This design was run with a modified .lib file in place of the original IHP SG13G2 PDK's. Gate delays, capacitances and power were changed (see the excerpt below), so these are not the results of the original IHP SG13G2. The PDK's .lef, .gds and wire RC files are unchanged.

`config.mk`:
```
export PLATFORM = ihp-sg13g2
export DESIGN_NAME = debug_dump_collector
export DESIGN_NICKNAME = d
export VERILOG_FILES = /design/src/rtl/debug_dump_collector_pkg.sv /design/src/rtl/debug_dump_collector_byte_word_assembler.sv /design/src/rtl/debug_dump_collector.sv
export SDC_FILE = /design/constraint.sdc
export NUM_CORES = 1
export LEC_CHECK = 0
export ABC_CLOCK_PERIOD_IN_PS = 1800
export BUFFER_PORTS_ARGS = -buffer_cell sg13g2_buf_1
export CORE_MARGIN = 18
export CORE_UTILIZATION = 48
export DETAILED_ROUTE_END_ITERATION = 8
export LIB_FILES = /design/modified/sg13g2_stdcell_typ_1p20V_25C.lib
export PLACE_DENSITY = 0.81
export SLEW_MARGIN = 20
export SYNTH_ARGS = -nofsm -noshare
export SYNTH_HDL_FRONTEND = slang
export SYNTH_HIERARCHICAL = 1
export SYNTH_SLANG_ARGS = --single-unit
```
`constraint.sdc`:
```
create_clock -name i_clock -period 1.8 [get_ports i_clock]
set_input_delay 0.18 -clock i_clock [delete_from_list [all_inputs] [get_ports i_clock]]
set_output_delay 0.18 -clock i_clock [all_outputs]
set_load 0.02 [all_outputs]
```
`src/rtl/debug_dump_collector_pkg.sv`:
```
// Shared types and defaults for the debug dump collector: FSM states, section codes
// and the default parameter values.
package debug_dump_collector_pkg;

  typedef enum logic [2:0] {
    ST_IDLE,
    ST_PC,
    ST_REGS,
    ST_MEM,
    ST_CHECK,
    ST_DONE
  } state_t;

  localparam logic [1:0] SEC_PC  = 2'd0;
  localparam logic [1:0] SEC_REG = 2'd1;
  localparam logic [1:0] SEC_MEM = 2'd2;

  localparam int DEF_DATA_WIDTH      = 32;
  localparam int DEF_DATA_WIDTH_UART = 8;
  localparam int DEF_N_REGS          = 32;
  localparam int DEF_N_MEM           = 32;
  localparam int DEF_TIMEOUT_CYCLES  = 65536;

  // Index width wide enough for the larger section, never narrower than one bit.
  function automatic int idx_width(input int a, input int b);
    int m;
    m = (a > b) ? a : b;
    return (m > 1) ? $clog2(m) : 1;
  endfunction

endpackage

```
`src/rtl/debug_dump_collector_byte_word_assembler.sv`:
```
// Collects little-endian bytes into a word; the first byte lands in the low bits and
// a registered ready pulse follows the strobe of the word's last byte.
module byte_word_assembler #(
  parameter int DATA_WIDTH = 32,
  parameter int BYTE_WIDTH = 8
) (
  input  logic                  i_clock,
  input  logic                  i_reset,
  input  logic                  i_clear,
  input  logic                  i_byte_valid,
  input  logic [BYTE_WIDTH-1:0] i_byte,
  output logic                  o_last_byte,
  output logic [DATA_WIDTH-1:0] o_word,
  output logic                  o_word_ready
);

  localparam int N_BYTES = DATA_WIDTH / BYTE_WIDTH;
  localparam int CW      = (N_BYTES > 1) ? $clog2(N_BYTES) : 1;
  localparam logic [CW-1:0] LAST = CW'(N_BYTES - 1);

  logic [CW-1:0]         r_count;
  logic [DATA_WIDTH-1:0] r_shift;
  logic [DATA_WIDTH-1:0] r_word;
  logic                  r_word_ready;
  logic [DATA_WIDTH-1:0] w_shift_next;

  generate
    if (N_BYTES == 1) begin : g_single
      assign w_shift_next = i_byte;
    end else begin : g_multi
      assign w_shift_next = {i_byte, r_shift[DATA_WIDTH-1:BYTE_WIDTH]};
    end
  endgenerate

  assign o_last_byte  = i_byte_valid && (r_count == LAST);
  assign o_word       = r_word;
  assign o_word_ready = r_word_ready;

  always_ff @(posedge i_clock or posedge i_reset) begin
    if (i_reset) begin
      r_count      <= '0;
      r_shift      <= '0;
      r_word       <= '0;
      r_word_ready <= 1'b0;
    end else begin
      r_word_ready <= 1'b0;
      if (i_clear) begin
        r_count <= '0;
        r_shift <= '0;
      end else if (i_byte_valid) begin
        r_shift <= w_shift_next;
        if (o_last_byte) begin
          r_count      <= '0;
          r_word       <= w_shift_next;
          r_word_ready <= 1'b1;
        end else begin
          r_count <= r_count + 1'b1;
        end
      end
    end
  end

endmodule

```
`src/rtl/debug_dump_collector.sv`:
```
// Collects one debug dump frame (PC, registers, memory) from a UART byte stream.
// Optional trailing XOR checksum byte is enabled by defining DUMP_CHECKSUM_EN.
module debug_dump_collector
  import debug_dump_collector_pkg::*;
#(
  parameter int DATA_WIDTH      = DEF_DATA_WIDTH,
  parameter int DATA_WIDTH_UART = DEF_DATA_WIDTH_UART,
  parameter int N_REGS          = DEF_N_REGS,
  parameter int N_MEM           = DEF_N_MEM,
  parameter int TIMEOUT_CYCLES  = DEF_TIMEOUT_CYCLES
) (
  input  logic                                   i_clock,
  input  logic                                   i_reset,
  input  logic                                   i_start,
  input  logic                                   i_rx_done,
  input  logic [DATA_WIDTH_UART-1:0]             i_rx_byte,
  output logic                                   o_word_valid,
  output logic [DATA_WIDTH-1:0]                  o_word,
  output logic [1:0]                             o_section,
  output logic [idx_width(N_REGS, N_MEM)-1:0]    o_index,
  output logic                                   o_busy,
  output logic                                   o_frame_done,
  output logic                                   o_error
);

  localparam int IW = idx_width(N_REGS, N_MEM);
  localparam int GW = $clog2(TIMEOUT_CYCLES + 1);
  localparam logic [GW-1:0] GAP_LAST = GW'(TIMEOUT_CYCLES - 1);
  localparam logic [IW-1:0] REG_LAST = IW'(N_REGS - 1);
  localparam logic [IW-1:0] MEM_LAST = IW'(N_MEM - 1);

  state_t        r_state;
  state_t        w_next;
  logic [IW-1:0] r_cnt;
  logic [GW-1:0] r_gap;
  logic [1:0]    r_section;
  logic [IW-1:0] r_index;
  logic          r_error;
  logic          r_frame_done;
  logic          w_collect;
  logic          w_wait;
  logic          w_start;
  logic          w_byte;
  logic          w_timeout;
  logic          w_last;
  logic          w_sec_end;
  logic          w_csum_bad;
  logic [1:0]    w_cur_sec;

  // Byte interface: i_rx_done is a one-cycle strobe qualifying i_rx_byte, no backpressure.
  // Word interface: o_word_valid is a one-cycle strobe; word/section/index hold until the next.
  assign w_collect = (r_state == ST_PC) || (r_state == ST_REGS) || (r_state == ST_MEM);
  assign w_wait    = w_collect || (r_state == ST_CHECK);
  assign w_start   = (r_state == ST_IDLE) && i_start;
  assign w_byte    = w_collect && i_rx_done;
  assign w_timeout = w_wait && !i_rx_done && (r_gap == GAP_LAST);

  byte_word_assembler #(
    .DATA_WIDTH (DATA_WIDTH),
    .BYTE_WIDTH (DATA_WIDTH_UART)
  ) u_asm (
    .i_clock      (i_clock),
    .i_reset      (i_reset),
    .i_clear      (w_start || w_timeout),
    .i_byte_valid (w_byte),
    .i_byte       (i_rx_byte),
    .o_last_byte  (w_last),
    .o_word       (o_word),
    .o_word_ready (o_word_valid)
  );

  always_comb begin
    w_cur_sec = SEC_PC;
    w_sec_end = 1'b0;
    case (r_state)
      ST_PC:   begin w_cur_sec = SEC_PC;  w_sec_end = 1'b1;               end
      ST_REGS: begin w_cur_sec = SEC_REG; w_sec_end = (r_cnt == REG_LAST); end
      ST_MEM:  begin w_cur_sec = SEC_MEM; w_sec_end = (r_cnt == MEM_LAST); end
      default: begin w_cur_sec = SEC_PC;  w_sec_end = 1'b0;               end
    endcase
  end

`ifdef DUMP_CHECKSUM_EN
  logic [DATA_WIDTH_UART-1:0] r_csum;

  always_ff @(posedge i_clock or posedge i_reset) begin
    if (i_reset)     r_csum <= '0;
    else if (w_start) r_csum <= '0;
    else if (w_byte)  r_csum <= r_csum ^ i_rx_byte;
  end

  assign w_csum_bad = (r_state == ST_CHECK) && i_rx_done && (i_rx_byte != r_csum);
`else
  assign w_csum_bad = 1'b0;
`endif

  always_ff @(posedge i_clock or posedge i_reset) begin
    if (i_reset) r_state <= ST_IDLE;
    else         r_state <= w_next;
  end

  always_comb begin
    w_next = r_state;
    if (w_timeout) begin
      w_next = ST_IDLE;
    end else begin
      case (r_state)
        ST_IDLE:  if (i_start) w_next = ST_PC;
        ST_PC:    if (w_last) w_next = ST_REGS;
        ST_REGS:  if (w_last && w_sec_end) w_next = ST_MEM;
`ifdef DUMP_CHECKSUM_EN
        ST_MEM:   if (w_last && w_sec_end) w_next = ST_CHECK;
        ST_CHECK: if (i_rx_done) w_next = ST_DONE;
`else
        ST_MEM:   if (w_last && w_sec_end) w_next = ST_DONE;
`endif
        ST_DONE:  w_next = ST_IDLE;
        default:  w_next = ST_IDLE;
      endcase
    end
  end

  always_ff @(posedge i_clock or posedge i_reset) begin
    if (i_reset) begin
      r_cnt        <= '0;
      r_gap        <= '0;
      r_section    <= SEC_PC;
      r_index      <= '0;
      r_error      <= 1'b0;
      r_frame_done <= 1'b0;
    end else begin
      r_frame_done <= w_timeout || (w_next == ST_DONE);

      if (w_start || w_timeout) r_cnt <= '0;
      else if (w_last)          r_cnt <= w_sec_end ? '0 : r_cnt + 1'b1;

      // The gap counter only runs while a frame is waiting on bytes.
      if (w_start || i_rx_done || !w_wait) r_gap <= '0;
      else                                  r_gap <= r_gap + 1'b1;

      if (w_last) begin
        r_section <= w_cur_sec;
        r_index   <= r_cnt;
      end

      if (w_start)                      r_error <= 1'b0;
      else if (w_timeout || w_csum_bad) r_error <= 1'b1;
    end
  end

  assign o_section    = r_section;
  assign o_index      = r_index;
  assign o_busy       = (r_state != ST_IDLE);
  assign o_frame_done = r_frame_done;
  assign o_error      = r_error;

endmodule

```
`ihp-sg13g2_excerpts/config.mk`:
```
# From ihp-sg13g2/config.mk (excerpt)
# A value set with ?= is a default, which the design's own settings replace.
export DONT_USE_CELLS += \
sg13g2_lgcp_1 \
sg13g2_sighold \
sg13g2_slgcp_1 \
sg13g2_dfrbp_2
export MIN_ROUTING_LAYER    ?= Metal2
export MAX_ROUTING_LAYER    ?= Metal5
```
`ihp-sg13g2_excerpts/tech.lef`:
```
# From ihp-sg13g2/lef/sg13g2_tech.lef (excerpt)
LAYER Metal1
  TYPE ROUTING ;
  DIRECTION HORIZONTAL ;
  PITCH 0.42 ;
  WIDTH 0.16 ;
END Metal1
LAYER Metal2
  TYPE ROUTING ;
  DIRECTION VERTICAL ;
  PITCH 0.48 ;
  WIDTH 0.20 ;
END Metal2
LAYER Metal3
  TYPE ROUTING ;
  DIRECTION HORIZONTAL ;
  PITCH 0.42 ;
  WIDTH 0.20 ;
END Metal3
LAYER Metal4
  TYPE ROUTING ;
  DIRECTION VERTICAL ;
  PITCH 0.48 ;
  WIDTH 0.20 ;
END Metal4
LAYER Metal5
  TYPE ROUTING ;
  DIRECTION HORIZONTAL ;
  PITCH 0.42 ;
  WIDTH 0.20 ;
END Metal5
# From ihp-sg13g2/lef/sg13g2_stdcell.lef (excerpt)
SITE CoreSite
  CLASS CORE ;
  SIZE 0.48 BY 3.78 ;
END CoreSite
```
`ihp-sg13g2_excerpts/setRC.tcl`:
```
# From ihp-sg13g2/setRC.tcl (excerpt)
# kohm/um and pF/um, for estimates until the routed wires are extracted.
set_layer_rc -layer Metal2 -resistance 2.53519E-03 -capacitance 1.69121E-04
set_layer_rc -layer Metal3 -resistance 1.54329E-03 -capacitance 1.82832E-04
set_layer_rc -layer Metal4 -resistance 6.31424E-04 -capacitance 1.66454E-04
set_layer_rc -layer Metal5 -resistance 6.84051E-04 -capacitance 8.57431E-05
set_wire_rc -signal -resistance 2.07259E-03 -capacitance 1.73072E-04
set_wire_rc -clock -resistance 2.48603E-03 -capacitance 1.44812E-04
```
`ihp-sg13g2_excerpts/modified/cells.lib`:
```
/* modified .lib: these are not the original PDK's values */
/* An excerpt, not the whole library; the values are the modified ones that the flow read. It holds,
   for a selection of cell families, the type with the most instances after synthesis (run 1). It
   also covers part of the worst setup path after synthesis (run 1). Delay tables are given for some
   arcs of that path, cut to the rows and columns near its slews and loads. Where several tables fit
   an arc's edges, the slowest sets its delay; tables that set no delay on this path are left out.
   Further tables are examples, with their first few index points only. Everything else is left out.
   */
/* /design/modified/sg13g2_stdcell_typ_1p20V_25C.lib (modified) */
library (sg13g2_stdcell_typ_1p20V_25C) {
  delay_model : table_lookup;
  capacitive_load_unit (1,pf);
  leakage_power_unit : "1pW";
  time_unit : "1ns";
  voltage_unit : "1V";
  input_threshold_pct_fall : 50;
  input_threshold_pct_rise : 50;
  nom_voltage : 1.2;
  output_threshold_pct_fall : 50;
  output_threshold_pct_rise : 50;
  slew_lower_threshold_pct_fall : 20;
  slew_lower_threshold_pct_rise : 20;
  slew_upper_threshold_pct_fall : 80;
  slew_upper_threshold_pct_rise : 80;
  power_lut_template (POWER_7x7ds1) {
    variable_1 : input_transition_time;
    variable_2 : total_output_net_capacitance;
  }
  lu_table_template (TIMING_DELAY_7x7ds1) {
    variable_1 : input_net_transition;
    variable_2 : total_output_net_capacitance;
  }
  power_lut_template (passive_POWER_7x1ds1) {
    variable_1 : input_transition_time;
  }
  cell (sg13g2_a21oi_1) {
    area : 9.072;
    cell_leakage_power : 50.3699;
    pin (Y) {
      direction : "output";
      function : "!((A1*A2)+B1)";
      timing () {
        related_pin : "A1";
        timing_sense : negative_unate;
        timing_type : combinational;
        cell_rise (TIMING_DELAY_7x7ds1) {
          index_1 ("0.0186, 0.0966, 0.174");
          index_2 ("0.001, 0.0234");
          values ( \
            "0.0370591, 0.141175", \
            "0.0573918, 0.166818", \
            "0.0685219, 0.188377" \
          );
        }
      }
      internal_power () {
        related_pin : "B1";
        rise_power (POWER_7x7ds1) {
          index_1 ("0.0186, 0.0966");
          index_2 ("0.001, 0.0234");
          values ( \
            "0.00213864, 0.00256534", \
            "0.00208195, 0.00232801" \
          );
        }
      }
    }
    pin (A1) {
      direction : "input";
      capacitance : 0.00304406;
    }
    pin (A2) {
      direction : "input";
      capacitance : 0.00307998;
    }
    pin (B1) {
      direction : "input";
      capacitance : 0.00290707;
    }
  }
  cell (sg13g2_and2_1) {
    area : 9.072;
    cell_leakage_power : 104.584;
    pin (X) {
      direction : "output";
      function : "(A*B)";
      timing () {
        related_pin : "A";
        timing_sense : positive_unate;
        timing_type : combinational;
        cell_rise (TIMING_DELAY_7x7ds1) {
          index_1 ("0.0186, 0.0966");
          index_2 ("0.001, 0.0234");
          values ( \
            "0.0510491, 0.104013", \
            "0.0758351, 0.129549" \
          );
        }
      }
    }
    pin (A) {
      direction : "input";
      capacitance : 0.00239001;
    }
    pin (B) {
      direction : "input";
      capacitance : 0.00238395;
    }
  }
  cell (sg13g2_buf_1) {
    area : 7.2576;
    cell_leakage_power : 89.3568;
    pin (X) {
      direction : "output";
      function : "A";
    }
    pin (A) {
      direction : "input";
      capacitance : 0.00310084;
    }
  }
  cell (sg13g2_buf_16) {
    area : 45.36;
    pin (X) {
      direction : "output";
      function : "A";
      timing () {
        related_pin : "A";
        timing_sense : positive_unate;
        timing_type : combinational;
        cell_rise (TIMING_DELAY_7x7ds1) {
          index_1 ("0.0186, 0.0966, 0.174");
          index_2 ("0.001, 0.3744");
          values ( \
            "0.0402981, 0.0935582", \
            "0.0673992, 0.121519", \
            "0.0849787, 0.14055" \
          );
        }
      }
    }
    pin (A) {
      direction : "input";
      capacitance : 0.0233584;
    }
  }
  cell (sg13g2_buf_8) {
    area : 23.5872;
    pin (X) {
      direction : "output";
      function : "A";
      timing () {
        related_pin : "A";
        timing_sense : positive_unate;
        timing_type : combinational;
        cell_rise (TIMING_DELAY_7x7ds1) {
          index_1 ("0.0186, 0.0966");
          index_2 ("0.001, 0.1872");
          values ( \
            "0.0402267, 0.0926719", \
            "0.0674485, 0.12074" \
          );
        }
      }
    }
    pin (A) {
      direction : "input";
      capacitance : 0.0117351;
    }
  }
  cell (sg13g2_dfrbpq_1) {
    area : 48.9888;
    cell_leakage_power : 403.308;
    pin (Q) {
      direction : "output";
      function : "IQ";
      timing () {
        related_pin : "CLK";
        timing_sense : non_unate;
        timing_type : rising_edge;
        cell_fall (TIMING_DELAY_7x7ds1) {
          index_1 ("0.0186, 0.0966");
          index_2 ("0.0234, 0.039");
          values ( \
            "0.204936, 0.238856", \
            "0.241916, 0.275971" \
          );
        }
      }
    }
    pin (CLK) {
      direction : "input";
      capacitance : 0.00354519;
      internal_power () {
        rise_power (passive_POWER_7x1ds1) {
          index_1 ("0.0186, 0.0966");
          values ( \
            "0.0110468, 0.0106605" \
          );
        }
      }
    }
    pin (D) {
      direction : "input";
      capacitance : 0.00181711;
    }
    pin (RESET_B) {
      direction : "input";
      capacitance : 0.00651092;
    }
    ff (IQ,IQN) {
      clear : "RESET_B'";
      clocked_on : "CLK";
      next_state : "D";
    }
  }
  cell (sg13g2_inv_1) {
    area : 5.4432;
    cell_leakage_power : 57.9629;
    pin (Y) {
      direction : "output";
      function : "!(A)";
      timing () {
        related_pin : "A";
        timing_sense : negative_unate;
        timing_type : combinational;
        cell_rise (TIMING_DELAY_7x7ds1) {
          index_1 ("0.0186, 0.0966, 0.174");
          index_2 ("0.001, 0.0234, 0.039");
          values ( \
            "0.0166574, 0.0687665, 0.103791", \
            "0.0322651, 0.103177, 0.139597", \
            "0.040062, 0.130434, 0.171102" \
          );
        }
      }
    }
    pin (A) {
      direction : "input";
      capacitance : 0.00298215;
    }
  }
  cell (sg13g2_mux2_1) {
    area : 18.144;
    cell_leakage_power : 216.778;
    pin (X) {
      direction : "output";
      function : "(!S*A0)+(S*A1)";
      timing () {
        related_pin : "S";
        timing_sense : negative_unate;
        timing_type : combinational;
        when : "(A0 * !A1)";
        cell_fall (TIMING_DELAY_7x7ds1) {
          index_1 ("0.0186, 0.0966");
          index_2 ("0.001, 0.0234");
          values ( \
            "0.098411, 0.145326", \
            "0.122114, 0.168978" \
          );
        }
      }
      internal_power () {
        related_pin : "S";
        rise_power (POWER_7x7ds1) {
          index_1 ("0.0186, 0.0966, 0.174");
          index_2 ("0.001, 0.0234");
          values ( \
            "0.0124352, 0.0129566", \
            "0.01231, 0.012805", \
            "0.0122673, 0.0126653" \
          );
        }
      }
    }
    pin (A0) {
      direction : "input";
      capacitance : 0.00278055;
    }
    pin (A1) {
      direction : "input";
      capacitance : 0.00288461;
    }
    pin (S) {
      direction : "input";
      capacitance : 0.00505031;
    }
  }
  cell (sg13g2_nand2_1) {
    area : 7.2576;
    cell_leakage_power : 42.2477;
    pin (Y) {
      direction : "output";
      function : "!(A*B)";
    }
    pin (A) {
      direction : "input";
      capacitance : 0.00291479;
    }
    pin (B) {
      direction : "input";
      capacitance : 0.0030079;
    }
  }
  cell (sg13g2_nand2b_1) {
    area : 9.072;
    pin (Y) {
      direction : "output";
      function : "!(!A_N*B)";
      timing () {
        related_pin : "B";
        timing_sense : negative_unate;
        timing_type : combinational;
        cell_fall (TIMING_DELAY_7x7ds1) {
          index_1 ("0.0186, 0.0966");
          index_2 ("0.0234, 0.039, 0.0648");
          values ( \
            "0.0861289, 0.1277, 0.196334", \
            "0.109178, 0.151351, 0.220269" \
          );
        }
      }
    }
    pin (A_N) {
      direction : "input";
      capacitance : 0.0022646;
    }
    pin (B) {
      direction : "input";
      capacitance : 0.00305562;
    }
  }
  cell (sg13g2_nor2_1) {
    area : 7.2576;
    cell_leakage_power : 47.2664;
    pin (Y) {
      direction : "output";
      function : "!(A+B)";
    }
    pin (A) {
      direction : "input";
      capacitance : 0.00340556;
    }
    pin (B) {
      direction : "input";
      capacitance : 0.00326935;
    }
  }
  cell (sg13g2_nor2b_2) {
    area : 12.7008;
    pin (Y) {
      direction : "output";
      function : "!(A+!B_N)";
      timing () {
        related_pin : "A";
        timing_sense : negative_unate;
        timing_type : combinational;
        cell_rise (TIMING_DELAY_7x7ds1) {
          index_1 ("0.0186, 0.0966, 0.174");
          index_2 ("0.001, 0.0468");
          values ( \
            "0.0190476, 0.103489", \
            "0.0318093, 0.125391", \
            "0.038256, 0.14621" \
          );
        }
      }
    }
    pin (A) {
      direction : "input";
      capacitance : 0.00635225;
    }
    pin (B_N) {
      direction : "input";
      capacitance : 0.00300213;
    }
  }
  cell (sg13g2_o21ai_1) {
    area : 9.072;
    cell_leakage_power : 93.7136;
    pin (Y) {
      direction : "output";
      function : "!((A1+A2)*B1)";
      timing () {
        related_pin : "A1";
        timing_sense : negative_unate;
        timing_type : combinational;
        cell_rise (TIMING_DELAY_7x7ds1) {
          index_1 ("0.0186, 0.0966, 0.174");
          index_2 ("0.001, 0.0234");
          values ( \
            "0.0561469, 0.187847", \
            "0.0800926, 0.215067", \
            "0.0956626, 0.238363" \
          );
        }
      }
    }
    pin (A1) {
      direction : "input";
      capacitance : 0.00475389;
    }
    pin (A2) {
      direction : "input";
      capacitance : 0.00471025;
    }
    pin (B1) {
      direction : "input";
      capacitance : 0.00452558;
    }
  }
  cell (sg13g2_or3_1) {
    area : 12.7008;
    cell_leakage_power : 70.7153;
    pin (X) {
      direction : "output";
      function : "(A+B+C)";
    }
    pin (A) {
      direction : "input";
      capacitance : 0.00308713;
    }
    pin (B) {
      direction : "input";
      capacitance : 0.00300788;
    }
    pin (C) {
      direction : "input";
      capacitance : 0.00285967;
    }
  }
  cell (sg13g2_or4_1) {
    area : 14.5152;
    pin (X) {
      direction : "output";
      function : "(A+B+C+D)";
      timing () {
        related_pin : "C";
        timing_sense : positive_unate;
        timing_type : combinational;
        cell_rise (TIMING_DELAY_7x7ds1) {
          index_1 ("0.0966, 0.174");
          index_2 ("0.001, 0.0234");
          values ( \
            "0.0914644, 0.151744", \
            "0.114768, 0.176183" \
          );
        }
      }
    }
    pin (A) {
      direction : "input";
      capacitance : 0.00307954;
    }
    pin (B) {
      direction : "input";
      capacitance : 0.00297161;
    }
    pin (C) {
      direction : "input";
      capacitance : 0.00293262;
    }
    pin (D) {
      direction : "input";
      capacitance : 0.00283493;
    }
  }
  cell (sg13g2_xor2_1) {
    area : 14.5152;
    cell_leakage_power : 164.487;
    pin (X) {
      direction : "output";
      function : "(A^B)";
      timing () {
        related_pin : "A";
        timing_sense : non_unate;
        timing_type : combinational;
        cell_rise (TIMING_DELAY_7x7ds1) {
          index_1 ("0.0186, 0.0966, 0.174");
          index_2 ("0.001, 0.0234");
          values ( \
            "0.0305376, 0.0991468", \
            "0.0454166, 0.116359", \
            "0.054522, 0.130848" \
          );
        }
      }
    }
    pin (A) {
      direction : "input";
      capacitance : 0.00827319;
    }
    pin (B) {
      direction : "input";
      capacitance : 0.00739528;
    }
  }
}
```
# results with the modified .lib
== After elaboration in Yosys (flattened, before gate mapping) ==
Cells that the tools add are included.

* Register bits: 101
* Input bits: 12
* Output and inout bits: 43
* Logic and storage cells: 67

* $add $sub $neg: 3
* Eq/ne operators: 8
* Muxes and demuxes: 22
* Bitwise operators: 1
* Reductions and logical operators: 22

{| class="wikitable"
|+ Operators with widths
! kind !! number
|-
| 2-to-1 mux 32 bit || 2
|-
| adder 17 x 1 -> 17 bit (second input constant) || 1
|-
| == test 17 x 16 -> 1 bit (second input constant) || 1
|-
| 2-to-1 mux 17 bit || 1
|-
| 2-to-1 mux 3 bit || 5
|-
| 2-to-1 mux 5 bit || 3
|-
| one-hot mux 3 bit (4 select lines) || 1
|-
| logical OR 1 bit || 7
|-
| == test 3 x 2 -> 1 bit (second input constant) || 2
|-
| == test 3 bit (second input constant) || 2
|-
| logical AND 1 bit || 6
|-
| 2-to-1 mux 2 bit || 3
|-
| nonzero test 2 bit || 3
|-
| adder 5 x 1 -> 5 bit (second input constant) || 1
|-
| == test 5 bit (second input constant) || 1
|-
| 2-to-1 mux 1 bit || 5
|-
| one-hot mux 2 bit (2 select lines) || 1
|-
| == test 3 x 1 -> 1 bit (second input constant) || 1
|-
| zero test 3 bit || 1
|-
| AND reduction 3 bit || 1
|-
| nonzero test 3 bit || 1
|-
| adder 2 x 1 -> 2 bit (second input constant) || 1
|-
| == test 2 bit (second input constant) || 1
|-
| zero test 1 bit || 2
|-
| other kinds (3) || 3
|}

== Longest topological paths before layout ==
Gate-level depths: netlist (run 1).

* Depth after elaboration: 11
* Gate-level depth with buffers: 9
* Mapped depth without buffers: 7

== Hierarchy ==
The synthesis (run 1) kept the hierarchy.

{| class="wikitable"
|+ By module, submodules not included
! module !! times used !! cells an instance !! area each (µm²) !! seq. area each (µm²)
|-
| byte_word_assembler || 1 || 182 || 4372.7 || 2890.3
|-
| debug_dump_collector || 1 || 163 || 2986.5 || 1665.6
|}

== Least setup slack after synthesis (run 1) ==
Ideal clock, no wire load.

* Path kind: reg-to-reg
* From: register r_state[2]
* To: register u_asm.r_word[0] (netlist: u_asm/o_word[0])
* Library setup time: 0.117 ns
* Arrival: 1.101 ns
* Required time: 1.683 ns
* Setup slack: 0.583 ns
* Stages on the path, launching flop included: 10
* Path buffers: 3
* Cells stage by stage: dfrbpq_1 -> or3_1 -> nand3_1 -> buf_1 -> or4_1 -> nand2b_1 -> nor2b_2 -> buf_8 -> buf_16 -> mux2_1

* Longest elaborated chain between the ends: 9
* Elaborated cells between the ends (all ways): 16
* Classes of those cells: eq/ne (4); bitwise (1); reduce/logical (11)

{| class="wikitable"
|+ Ends and longest elaborated chain
! item !! line !! text
|-
| from (decl) || debug_dump_collector.sv:32 || <nowiki>state_t r_state;</nowiki>
|-
| from (signal assigned) || debug_dump_collector.sv:99 || <nowiki>else r_state <= w_next;</nowiki>
|-
| == test 3 x 1 -> 1 bit / == test 3 x 2 -> 1 bit (equally long branches) || debug_dump_collector.sv:52 || <nowiki>assign w_collect = (r_state == ST_PC) || (r_state == ST_REGS) || (r_state == ST_MEM);</nowiki>
|-
| logical OR 1 bit (2 in a row) || debug_dump_collector.sv:52 ||
|-
| logical OR 1 bit || debug_dump_collector.sv:53 || <nowiki>assign w_wait = w_collect || (r_state == ST_CHECK);</nowiki>
|-
| logical AND 1 bit (2 in a row) || debug_dump_collector.sv:56 || <nowiki>assign w_timeout = w_wait && !i_rx_done && (r_gap == GAP_LAST);</nowiki>
|-
| logical OR 1 bit || debug_dump_collector.sv:64 || <nowiki>.i_clear (w_start || w_timeout),</nowiki>
|-
| inverter 1 bit (no source line) || -- ||
|-
| AND reduction 3 bit (no source line) (*) || -- ||
|-
| to (signal assigned) || debug_dump_collector_byte_word_assembler.sv:54 || <nowiki>r_word <= w_shift_next;</nowiki>
|-
| to (decl) || debug_dump_collector_byte_word_assembler.sv:23 || <nowiki>logic [DATA_WIDTH-1:0] r_word;</nowiki>
|}

Mark *: on every way between the ends. The rest lies on a longest branch, timed or not.
A chain may end at the register's enable or synchronous reset.

== Final worst setup path (run 1) ==
* From: register r_state[2]
* To: register u_asm.r_word[30] (netlist: u_asm/o_word[30])

Same word-level chain as after synthesis.

== The excerpt's cells in the synthesized netlist (run 1) ==
{| class="wikitable"
|+ Instances and area
! cell !! number !! area of all instances (µm²)
|-
| dfrbpq_1 || 93 || 4556.0
|-
| mux2_1 || 37 || 671.3
|-
| a21oi_1 || 33 || 299.4
|-
| nand2_1 || 31 || 225.0
|-
| nand2b_1 || 28 || 254.0
|-
| nor2_1 || 18 || 130.6
|-
| xor2_1 || 12 || 174.2
|-
| o21ai_1 || 12 || 108.9
|-
| buf_1 || 12 || 87.1
|-
| inv_1 || 10 || 54.4
|-
| or3_1 || 5 || 63.5
|-
| and2_1 || 5 || 45.4
|-
| buf_16 || 3 || 136.1
|-
| buf_8 || 1 || 23.6
|-
| or4_1 || 1 || 14.5
|-
| nor2b_2 || 1 || 12.7
|-
| types not in the excerpt (14) || 43 || 502.6
|-
| total || 345 || 7359.2
|}

== Slew, load and delay along the worst setup path after synthesis (run 1) ==
Ideal clock, no wire load.

* Path kind: reg-to-reg
* Clock arrival at the launching flip-flop: 0.0000 ns

{| class="wikitable"
|+ Arcs
! cell !! pins !! transitions !! input transition (ns) !! fanout !! load capacitance (pF) !! arc delay (ns) !! arrival at the output (ns)
|-
| dfrbpq_1 || CLK to Q || rise to fall || 0.0000 || 10 || 0.0346 || 0.2204 || 0.2204
|-
| or3_1 || A to X || fall to fall || 0.1097 || 2 || 0.0229 || 0.2108 || 0.4313
|-
| nand3_1 || B to Y || fall to rise || 0.0835 || 1 || 0.0031 || 0.0388 || 0.4701
|-
| buf_1 || A to X || rise to rise || 0.0278 || 10 || 0.0350 || 0.1091 || 0.5792
|-
| or4_1 || C to X || rise to rise || 0.1082 || 3 || 0.0110 || 0.1218 || 0.7011
|-
| nand2b_1 || B to Y || rise to fall || 0.0513 || 9 || 0.0293 || 0.1116 || 0.8127
|-
| nor2b_2 || A to Y || fall to rise || 0.1152 || 1 || 0.0119 || 0.0565 || 0.8692
|-
| buf_8 || A to X || rise to rise || 0.0507 || 6 || 0.0865 || 0.0757 || 0.9449
|-
| buf_16 || A to X || rise to rise || 0.0408 || 10 || 0.0510 || 0.0552 || 1.0001
|-
| mux2_1 || S to X || rise to fall || 0.0198 || 1 || 0.0018 || 0.1005 || 1.1006
|}

* Arrival: 1.1006 ns
* Required time: 1.6834 ns
* Setup slack: 0.5828 ns

# results with the modified .lib
==> results.py, run 1 <==
metrics = {
    "run_status": {
        "status": "complete, but fails checks",
        "violations": "fanout limit",
    },
    "route": {
        "drc": 0,
        "wl_um": 11460,
        "drt-pass1-iter-count": 4,
        "wl_per_cell_um": 26.05,
        "vias": 2785,
        "drt_iter0_drc": 156,
        "antenna_left": 0,
        "viasPerCell": 6.330,
    },
    "die": {
        "ios": 55,
        "core_um2": 14920,
        "rows": 32,
        "initial_utilization": 0.4932,
        "die_x_um": 159.8,
        "fp.dieH_um": 159.8,
        "dieArea_um2": 25540,
        "taps": 0,
    },
    "timing": {
        "clock_skew_ps": 5.204,
        "fanout_violations": 1,
        "finalHoldViolCount": 0,
        "max_slew.worst_pin.slew_ps": 242.0,
        "period_minus_slack_ps": 1357,
        "setup_tns_ps": 0,
        "setup_viol": 0,
        "drv_slew": 0,
        "clock.fmax_mhz": 736.7,
        "rsz0062_at_grt": "no",
        "period_share": 0.7542,
        "relSlewSlack": 0.9035,
        "fin_ws_ps": 442.5,
    },
    "synthesis": {
        "yosys.cell_types.count": 30,
        "avgSynthCellArea_um2": 21.33,
        "ys_seq_area_frac": 0.6191,
        "synth_top_area_share": 0.6191,
        "syn_inst": 345,
        "synth_ff_type": "dfrbpq_1",
        "yosysMostFrequentCell": "dfrbpq_1",
        "syn_nets": 357,
        "yosysWarnings": 4,
        "synth.cell_area_um2": 7359,
        "ys_top_cells_by_count": "dfrbpq_1 (93), mux2_1 (37), a21oi_1 (33)",
        "synth_area_leaders": "dfrbpq_1 (62%), mux2_1 (9.1%), a21oi_1 (4.1%)",
        "yosysTopAreaCell": "dfrbpq_1",
        "ys_seq_elements": 93,
    },
    "place": {
        "dp.cells": 420,
        "hpwl_um": 8800,
        "place.gp.congestion": 0.4833,
        "place.port_buffers": 54,
        "place_worst_setup_slack_ps": 444.4,
    },
    "grt": {
        "grt_max_degree": 17,
        "gr-usage-all-layers": 0.06526,
        "grt_pass1_vias": 2938,
        "grt_pass1_wl_um": 19290,
        "grt_antenna_before_repair": 0,
        "grt_overflow": 0,
    },
    "clocking": {
        "clock_path_buffers": 2,
        "clkLatencyLatePin_ps": 270,
        "cts-htree-levels": 4,
        "cts_hold_buf": 0,
        "post_cts.repair.setup_buffers": 0,
        "cts_resized": 0,
        "clock-sinks": 93,
        "clockRootBuffer": "buf_4",
        "cts_tree": "done",
        "path_clk_slew_ps": 30,
        "cts_buffers": 17,
    },
    "worst_setup_path": {
        "cp_data_required_time_ps": 1950,
        "critPathMaxFanout": 8,
        "cp-end-kind": "register",
        "arrival_ps": 1510,
        "critPathKind": "reg -> reg",
        "cp-start-kind": "register",
    },
    "cells_and_area": {
        "fill_cells": 801,
        "final_cells": 440,
        "drive_gt1_frac": 0.05455,
        "area_growth_pct": 11.34,
        "antennaDiodeCount": 0,
        "layout.nets": 451,
    },
    "worst_hold_path": {
        "holdCritPathClass": "in -> reg",
    },
    "power": {
        "power.density_nw_per_um2": 778.1,
        "leakagePower_uw": 0.3707,
        "peakVddDrop_uv": 8325,
    },
    "run": {
        "maxCapViolations": 0,
    },
}
worst max-delay path, cell delays in order (launching register included):
cell and delay [ps]:
dfrbpq_1 230, or3_1 120, nand3_1 190, or4_1 240, nand2b_1 70, nor2b_2 60
buf_2 100, buf_1 110, mux2_1 110
sequential cells by signal, summed over array words and instances, names as in the netlist:
signal / cells
o_index: 5
o_error: 1
r_gap: 17
o_section: 2
o_frame_done: 1
u_asm/r_count: 2
r_state: 3
u_asm/o_word: 32
u_asm/r_shift: 24
u_asm/o_word_ready: 1
r_cnt: 5
cell families (layout without fill, tap and decap cells):
kind of cell,after synthesis,count (layout),synth area share
simple gates,122,122,0.1514
flops,93,93,0.6191
xor+xnor,15,15,0.02959
compound gates,51,51,0.06656
mux,37,37,0.09122
buf+inv,27,122,0.04216
final cells by class:
class / count / area [um2] / area share
Multi-Input combinational cell: 225 / 2493 / 0.3043
Inverter: 10 / 54.43 / 0.006643
Timing Repair Buffer: 92 / 671.3 / 0.08193
Sequential cell: 93 / 4556 / 0.5560
Clock buffer: 20 / 419.1 / 0.05115
placed cells by master (no fill, tap or decap):
cell	n
nor3_1	4
a21oi_1	33
and3_1	2
dfrbpq_1	93
nand3b_1	3
nand2b_1	28
buf_2	5
a21o_1	1
nor2b_2	1
buf_1	90
xor2_1	12
nor2b_1	4
a221oi_1	4
nand3_1	6
nand4_1	8
and2_1	5
nor2_1	18
o21ai_1	12
and4_1	4
or3_1	5
nand2_1	31
mux2_1	37
or4_1	1
nor4_2	1
nor4_1	1
a22oi_1	1
inv_1	10
xnor2_1	3
buf_4	1
buf_8	16
layer usage:
layer   wire (um)  vias up  global-route usage  share of wire
Metal1          -     1458                   -              -
Metal2       6421     1289              0.1791           0.56
Metal3       4862       38             0.09261           0.42
Metal4        178        0                   0          0.016
Metal5          0        -                   0              0
final timing paths:
kind                              start                 to  slack (ps)  cells past startpoint
max                          r_state[2]   u_asm/o_word[30]         440                      8
min                        i_rx_byte[1]  u_asm/r_shift[25]          50                      3
max reg2reg                  r_state[2]   u_asm/o_word[30]         440                      8
min reg2reg                o_section[1]       o_section[1]         270                      2
max in group asynchronous       i_reset   u_asm/o_word[11]        1130                      5
min in group asynchronous       i_reset   u_asm/o_word[20]         160                      2
power by group:
| group | switching [uW] | internal, uW |
|---|---|---|
| Sequential | 235 | 3550 |
| Clock | 600 | 708 |
| Combinational | 634 | 645 |
per-stage QoR:
stage	utilization	total power, uW	hold WS, ps	instance area (um2)
after global placement	0.5210	5070	261.2	7775
after global routing	0.5491	6650	31.20	8194
after CTS	0.5491	6429	37.10	8194
after floorplan	-	4763	252.5	7359
after detailed placement	0.5210	5115	260.2	7775
final	0.5491	6375	50.42	8194
Power figures use the tool's default switching activity.
==> run 2, diff against run 1 <==
--- a/config.mk
+++ b/config.mk
@@ -5,13 +5,14 @@
 export SDC_FILE = /design/constraint.sdc
 export NUM_CORES = 1
 export LEC_CHECK = 0
-export ABC_CLOCK_PERIOD_IN_PS = 1800
+export ABC_AREA = 1
+export ABC_CLOCK_PERIOD_IN_PS = 1200
 export BUFFER_PORTS_ARGS = -buffer_cell sg13g2_buf_1
 export CORE_MARGIN = 18
 export CORE_UTILIZATION = 48
 export DETAILED_ROUTE_END_ITERATION = 8
 export LIB_FILES = /design/modified/sg13g2_stdcell_typ_1p20V_25C.lib
-export PLACE_DENSITY = 0.81
+export PLACE_DENSITY = 0.84
 export SLEW_MARGIN = 20
 export SYNTH_ARGS = -nofsm -noshare
 export SYNTH_HDL_FRONTEND = slang
==> constraint.sdc (replaced) <==
create_clock -name i_clock -period 1.2 [get_ports i_clock]
set_input_delay 0.12 -clock i_clock [delete_from_list [all_inputs] [get_ports i_clock]]
set_output_delay 0.12 -clock i_clock [all_outputs]
set_load 0.02 [all_outputs]
# results with the modified .lib
==> run 2 against run 1 <==
The flow finishes with violations (fanout limit, setup timing). Hold slack got worse by 16 ps. First-iteration DRC count rose by 62%. Power rose by 70%. Sequential cell count did not move. Via count rose by 18%. Fmax rose by 10%.
==> results.py, run 2 <==
metrics = {
    "die": {
        "dieArea_um2": 25390,
        "taps": 0,
        "initial_utilization": 0.4913,
        "rows": 32,
        "ios": 55,
        "die_x_um": 159.3,
        "fp.dieH_um": 159.3,
        "core_um2": 14860,
    },
    "timing": {
        "finalHoldViolCount": 0,
        "setup_viol": 23,
        "setup_tns_ps": -352.1,
        "clock.fmax_mhz": 811.0,
        "fanout_violations": 1,
        "max_slew.worst_pin.slew_ps": 282.5,
        "period_minus_slack_ps": 1233,
        "relSlewSlack": 0.8873,
        "drv_slew": 0,
        "whs_ps": 34.69,
        "fin_ws_ps": -33.05,
        "clock_skew_ps": 6.658,
        "rsz0062_at_grt": "yes",
        "period_share": 1.028,
    },
    "power": {
        "power.density_nw_per_um2": 1195,
        "peakVddDrop_uv": 11500,
        "clock_power_share": 0.190,
        "combinationalPowerShare": 0.255,
        "power_switching_uw": 2936,
        "p_int_uw": 7877,
        "seqPwrFrac": 0.555,
        "p_sw_frac": 0.2715,
        "leakagePower_uw": 0.3358,
    },
    "route": {
        "drc": 0,
        "viasPerCell": 5.659,
        "wl_per_cell_um": 22.42,
        "vias": 3282,
        "wl_um": 13000,
        "drt-pass1-iter-count": 4,
        "antenna_left": 0,
        "drt_iter0_drc": 253,
    },
    "clocking": {
        "clkLatencyLatePin_ps": 270,
        "clock-sinks": 93,
        "path_clk_slew_ps": 30,
        "cts_tree": "done",
        "cts_buffers": 17,
        "cts-htree-levels": 4,
        "clock_path_buffers": 2,
        "clockRootBuffer": "buf_4",
    },
    "grt": {
        "grt_antenna_before_repair": 0,
        "grt_overflow": 0,
        "grt_pass1_vias": 3273,
        "grt_pass1_wl_um": 20370,
        "gr-usage-all-layers": 0.06830,
        "grt_max_degree": 17,
    },
    "cells_and_area": {
        "area_growth_pct": 23.88,
        "drive_gt1_frac": 0.1862,
        "final_common_cell": "buf_1",
        "largest_reg_flops": 32,
        "layout.nets": 579,
        "antennaDiodeCount": 0,
        "mostFrequentLayoutCells": "buf_1 (100), dfrbpq_1 (91), inv_1 (67)",
    },
    "synthesis": {
        "synth_top_area_share": 0.6239,
        "ys_seq_area_frac": 0.6239,
        "syn_nets": 449,
        "yosysTopAreaCell": "dfrbpq_1",
        "synth_ff_type": "dfrbpq_1",
        "yosysMostFrequentCell": "nand2_1",
        "syn_inst": 437,
        "synth_area_leaders": "dfrbpq_1 (62%), nand2_1 (11%), inv_1 (4.2%)",
        "yosys.cell_types.count": 22,
        "yosysWarnings": 4,
        "ys_top_cells_by_count": "nand2_1 (108), dfrbpq_1 (93), inv_1 (57)",
        "synth.cell_area_um2": 7303,
        "ys_seq_elements": 93,
        "avgSynthCellArea_um2": 16.71,
    },
    "place": {
        "place.gp.congestion": 0.4964,
        "place_worst_setup_slack_ps": 2.174,
        "place.port_buffers": 54,
        "hpwl_um": 9328,
    },
    "worst_setup_path": {
        "critPathMaxFanout": 8,
        "cp-end-kind": "register",
        "critPathSlowestCell": "dfrbpq_2",
        "crit_path_frequent_cell": "nand2_2",
        "cp_num_buf_inv": 3,
        "cp_data_required_time_ps": 1360,
        "cpPeakStageDelay_ps": 190,
        "critPathKind": "reg -> reg",
        "cp-start-kind": "register",
        "arrival_ps": 1390,
        "crit_path_cell_trace": "nand2_2 > nor3_2 > nand4_1 > nor3_2 > nand4_1 > nor3_2 > nand4_1 > nand2_2 > inv_4 > nand2_2 > buf_8 > buf_16 > nand2_2 > nand2_2",
        "path_delay_family": "simple AND/OR/NAND/NOR gates",
    },
    "worst_hold_path": {
        "holdCritPathClass": "in -> reg",
    },
    "run_status": {
        "status": "complete, but fails checks",
        "violations": "fanout limit, setup timing",
    },
    "run": {
        "maxCapViolations": 0,
    },
}
==> run 2: cell types whose count changed after synthesis, moves of 6 or more <==
cell | before | now
buf_2 | 1 | 7
nand4_1 | 8 | 14
nand2b_1 | 28 | 3
nand2_1 | 31 | 108
nor2_1 | 18 | 38
o21ai_1 | 12 | 28
a21oi_1 | 33 | 6
nand3_1 | 6 | 33
inv_1 | 10 | 57
mux2_1 | 37 | 3
nor3_1 | 4 | 20
xor2_1 | 12 | 0
==> run 2: logic make-up (layout without fill, tap and decap cells) <==
logic type             Yosys count  in the layout  synth area share
and+or+nand+nor                228            228            0.2549
DFF                             93             93            0.6239
AOI/OAI and AO/OA               35             35           0.04422
buffers and inverters           78            221           0.06957
muxes                            3              3          0.007453
==> run 2: power by group through the flow <==
| stage | Sequential, uW | Combinational, uW | Clock [uW] |
|---|---|---|---|
| 6_report | 6000 | 2760 | 2050 |
| 5_1_grt | 6090 | 3000 | 2220 |
| 4_1_cts | 5960 | 2380 | 2080 |
| 3_5_place_dp | 5990 | 2350 | 0 |
| 3_3_place_gp | 5950 | 2300 | 0 |
| 2_1_floorplan | 6110 | 1330 | 0 |
==> run 2: area by class of cell <==
cell class	count	area [um2]
clock inverter	12	65.32
multi-input combinational	266	2424
inverter	60	346.6
clock buffer	20	419.1
sequential	93	4560
fill	739	5817
timing repair buffer	129	1232
==> run 2: worst paths after layout <==
| check | depth (start not counted) | slack (ps) | startpoint | end |
|---|---|---|---|---|
| worst max-delay path | 14 | -30 | r_gap[0] | u_asm/o_word[4] |
| worst min-delay path | 3 | 30 | i_start | o_error |
| worst max register to register | 14 | -30 | r_gap[0] | u_asm/o_word[4] |
| worst min register to register | 2 | 250 | u_asm/o_word[10] | u_asm/o_word[10] |
| max in group asynchronous | 4 | 760 | i_reset | u_asm/r_shift[27] |
| min in group asynchronous | 2 | 80 | i_reset | u_asm/r_shift[13] |
==> run 2: through the flow <==
step / area, um2 / total power [uW] / std cells / utilization
global placement: 8005 / 8246 / 523 / 0.5386
detailed placement: 8005 / 8341 / 523 / 0.5386
global route: 9047 / 11310 / 580 / 0.6086
finish: 9047 / 10810 / 580 / 0.6086
floorplan: 7347 / 7441 / 437 / -
CTS: 8627 / 10430 / 564 / 0.5804
==> run 2: worst reg2reg max path, delay by kind of cell, from the launching register on <==
family	cells	stage delay (ps)
DFF	1	190
buffers and inverters	3	170
and+or+nand+nor	11	760
==> run 2: timing repair <==
action	4_1_cts	5_1_grt
setup endpoints to repair	4	62
setup buffers	1	17
gates resized for setup	0	66
pin swaps	0	2
endpoints found under the hold margin	11	0
hold buffers	8	0
==> run 2: routing by layer <==
metal | vias to the layer above | share of wire | routed length (um) | global-route usage
Metal1 | 1740 | - | - | -
Metal2 | 1491 | 0.57 | 7423 | 0.1816
Metal3 | 51 | 0.42 | 5412 | 0.1015
Metal4 | 0 | 0.013 | 168 | 0
Metal5 | - | 0 | 0 | 0
==> run 3, diff against run 2 <==
==> constraint.sdc (replaced) <==
create_clock -name i_clock -period 1.2 [get_ports i_clock]
set_input_delay 0.24 -clock i_clock [delete_from_list [all_inputs] [get_ports i_clock]]
set_output_delay 0.24 -clock i_clock [all_outputs]
set_load 0.02 [all_outputs]
# results with the modified .lib
==> run 3 against run 2 <==
The run ends with fanout limit unresolved. Largest power group unchanged. Combinational power down 7%. Critical endpoint is now u_asm/o_word[0]. Critical path type unchanged. Critical path depth did not move. Clock skew is 3.3 ps lower. Setup slack better by 85 ps. Power shrank 2.2%. Clock power is essentially flat.
==> results.py, run 3 (synthesis results as in run 2) <==
metrics = {
    "run_status": {
        "status": "complete, but fails checks",
        "violations": "fanout limit",
    },
    "worst_setup_path": {
        "critPathMaxFanout": 7,
        "cp-start-kind": "register",
        "r2r-start": "r_gap[1]",
        "critPathKind": "reg -> reg",
        "cp-end-kind": "register",
        "critPathLaunch": "r_gap[1]",
        "arrival_ps": 1300,
        "cp_data_required_time_ps": 1360,
    },
    "route": {
        "drt-pass1-iter-count": 5,
        "wl_um": 12580,
        "viasPerCell": 5.634,
        "vias": 3200,
        "drt_iter0_drc": 221,
        "drc": 0,
        "antenna_left": 0,
        "wl_per_cell_um": 22.15,
    },
    "timing": {
        "relSlewSlack": 0.8767,
        "max_slew.worst_pin.slew_ps": 309.2,
        "rsz0062_at_grt": "yes",
        "clock_skew_ps": 3.323,
        "period_share": 0.9569,
        "drv_slew": 0,
        "period_minus_slack_ps": 1148,
        "finalHoldViolCount": 0,
        "fanout_violations": 1,
        "setup_viol": 0,
        "clock.fmax_mhz": 870.9,
    },
    "worst_hold_path": {
        "holdCritPathClass": "in -> reg",
        "min_from": "i_rx_byte[2]",
    },
    "place": {
        "hpwl_um": 9279,
        "place.port_buffers": 54,
        "dp.cells": 525,
        "place.gp.congestion": 0.4947,
    },
    "cells_and_area": {
        "antennaDiodeCount": 0,
        "mostFrequentLayoutCells": "buf_1 (96), nand2_1 (90), dfrbpq_1 (90)",
        "final_cells": 568,
        "layout.nets": 567,
        "largest_reg_flops": 32,
        "drive_gt1_frac": 0.1320,
        "final_common_cell": "buf_1",
        "area_growth_pct": 19.70,
    },
    "die": {
        "core_um2": 14860,
        "die_x_um": 159.3,
        "taps": 0,
        "ios": 55,
        "dieArea_um2": 25390,
        "initial_utilization": 0.4913,
        "fp.dieH_um": 159.3,
        "rows": 32,
    },
    "grt": {
        "grt_pass1_vias": 3181,
        "grt_antenna_before_repair": 0,
        "gr-usage-all-layers": 0.06826,
        "grt_overflow": 0,
        "grt_max_degree": 17,
        "grt_pass1_wl_um": 20170,
    },
    "clocking": {
        "clock-sinks": 93,
        "cts_tree": "done",
        "cts_buffers": 17,
        "clockRootBuffer": "buf_4",
        "cts-htree-levels": 4,
        "cts_hold_buf": 0,
        "clkLatencyLatePin_ps": 270,
        "path_clk_slew_ps": 30,
        "clock_path_buffers": 2,
    },
    "power": {
        "power.total_uw": 10580,
        "peakVddDrop_uv": 35910,
        "leakagePower_uw": 0.3446,
        "power.density_nw_per_um2": 1210,
    },
    "run": {
        "maxCapViolations": 0,
    },
}
[run 3: cell count changes in the layout (fill, tap and decap cells not counted), sizes merged]
cell / delta
buf: -4
dlygate4sd3: -8
[run 3: worst paths after layout]
| path | to | slack (ps) | cells past startpoint |
|---|---|---|---|
| max | u_asm/o_word[0] | 50 | 14 |
| min | u_asm/o_word[26] | 110 | 3 |
| max reg2reg | u_asm/o_word[0] | 50 | 14 |
| min reg2reg | r_gap[0] | 240 | 1 |
| max in group asynchronous | u_asm/o_word[21] | 640 | 4 |
| min in group asynchronous | u_asm/r_shift[14] | 200 | 2 |
[run 3: area by class of cell]
class | instances | area (um2)
fillers | 764 | 6122
multi-input cells | 266 | 2304
inverters | 60 | 341.1
clock buffers | 20 | 419.1
repair buffers | 117 | 1051
flip-flops and latches | 93 | 4561
clock inverters | 12 | 65.32
[run 3: report_power, final]
group | switching (uW) | internal (uW) | total [uW]
sequential | 401 | 5560 | 5960
clock | 927 | 1110 | 2030
combinational | 1500 | 1080 | 2580
total | 2830 | 7750 | 10600
[run 3: through the flow]
stage               setup WS, ps  TNS, ps  hold WS [ps]  area (um2)  utilization
floorplan                 -57.32    -2678         229.9        7347            -
global placement           52.59        0         235.2        8027       0.5400
detailed placement         2.746        0         237.9        8027       0.5400
CTS                        10.03        0         94.70        8519       0.5731
global route              -57.61    -1981         76.96        8742       0.5881
finish                     51.72        0         107.6        8742       0.5881
[run 3: layer usage]
| layer | vias up | wire [um] | global-route usage |
|---|---|---|---|
| Metal1 | 1714 | - | - |
| Metal2 | 1418 | 6785 | 0.1796 |
| Metal4 | 0 | 380 | 0 |
| Metal3 | 68 | 5417 | 0.1029 |
| Metal5 | - | 0 | 0 |
[run 3: worst max-delay path, cell delays in order (launching register included)]
cell and delay (ps):
dfrbpq_1 180, nand2_2 50, nor3_2 50, nand4_1 110
nor3_2 60, nand4_1 90, nor3_2 60, nand4_1 100
nand2_2 60, inv_4 40, nand2_2 60, buf_8 70
buf_8 50, nand2_1 40, nand2_1 20
[run 3: timing repair]
action / 4_1_cts / 5_1_grt
setup buffers: 1 / 10
setup endpoints to repair: 7 / 61
resized for setup: 0 / 32
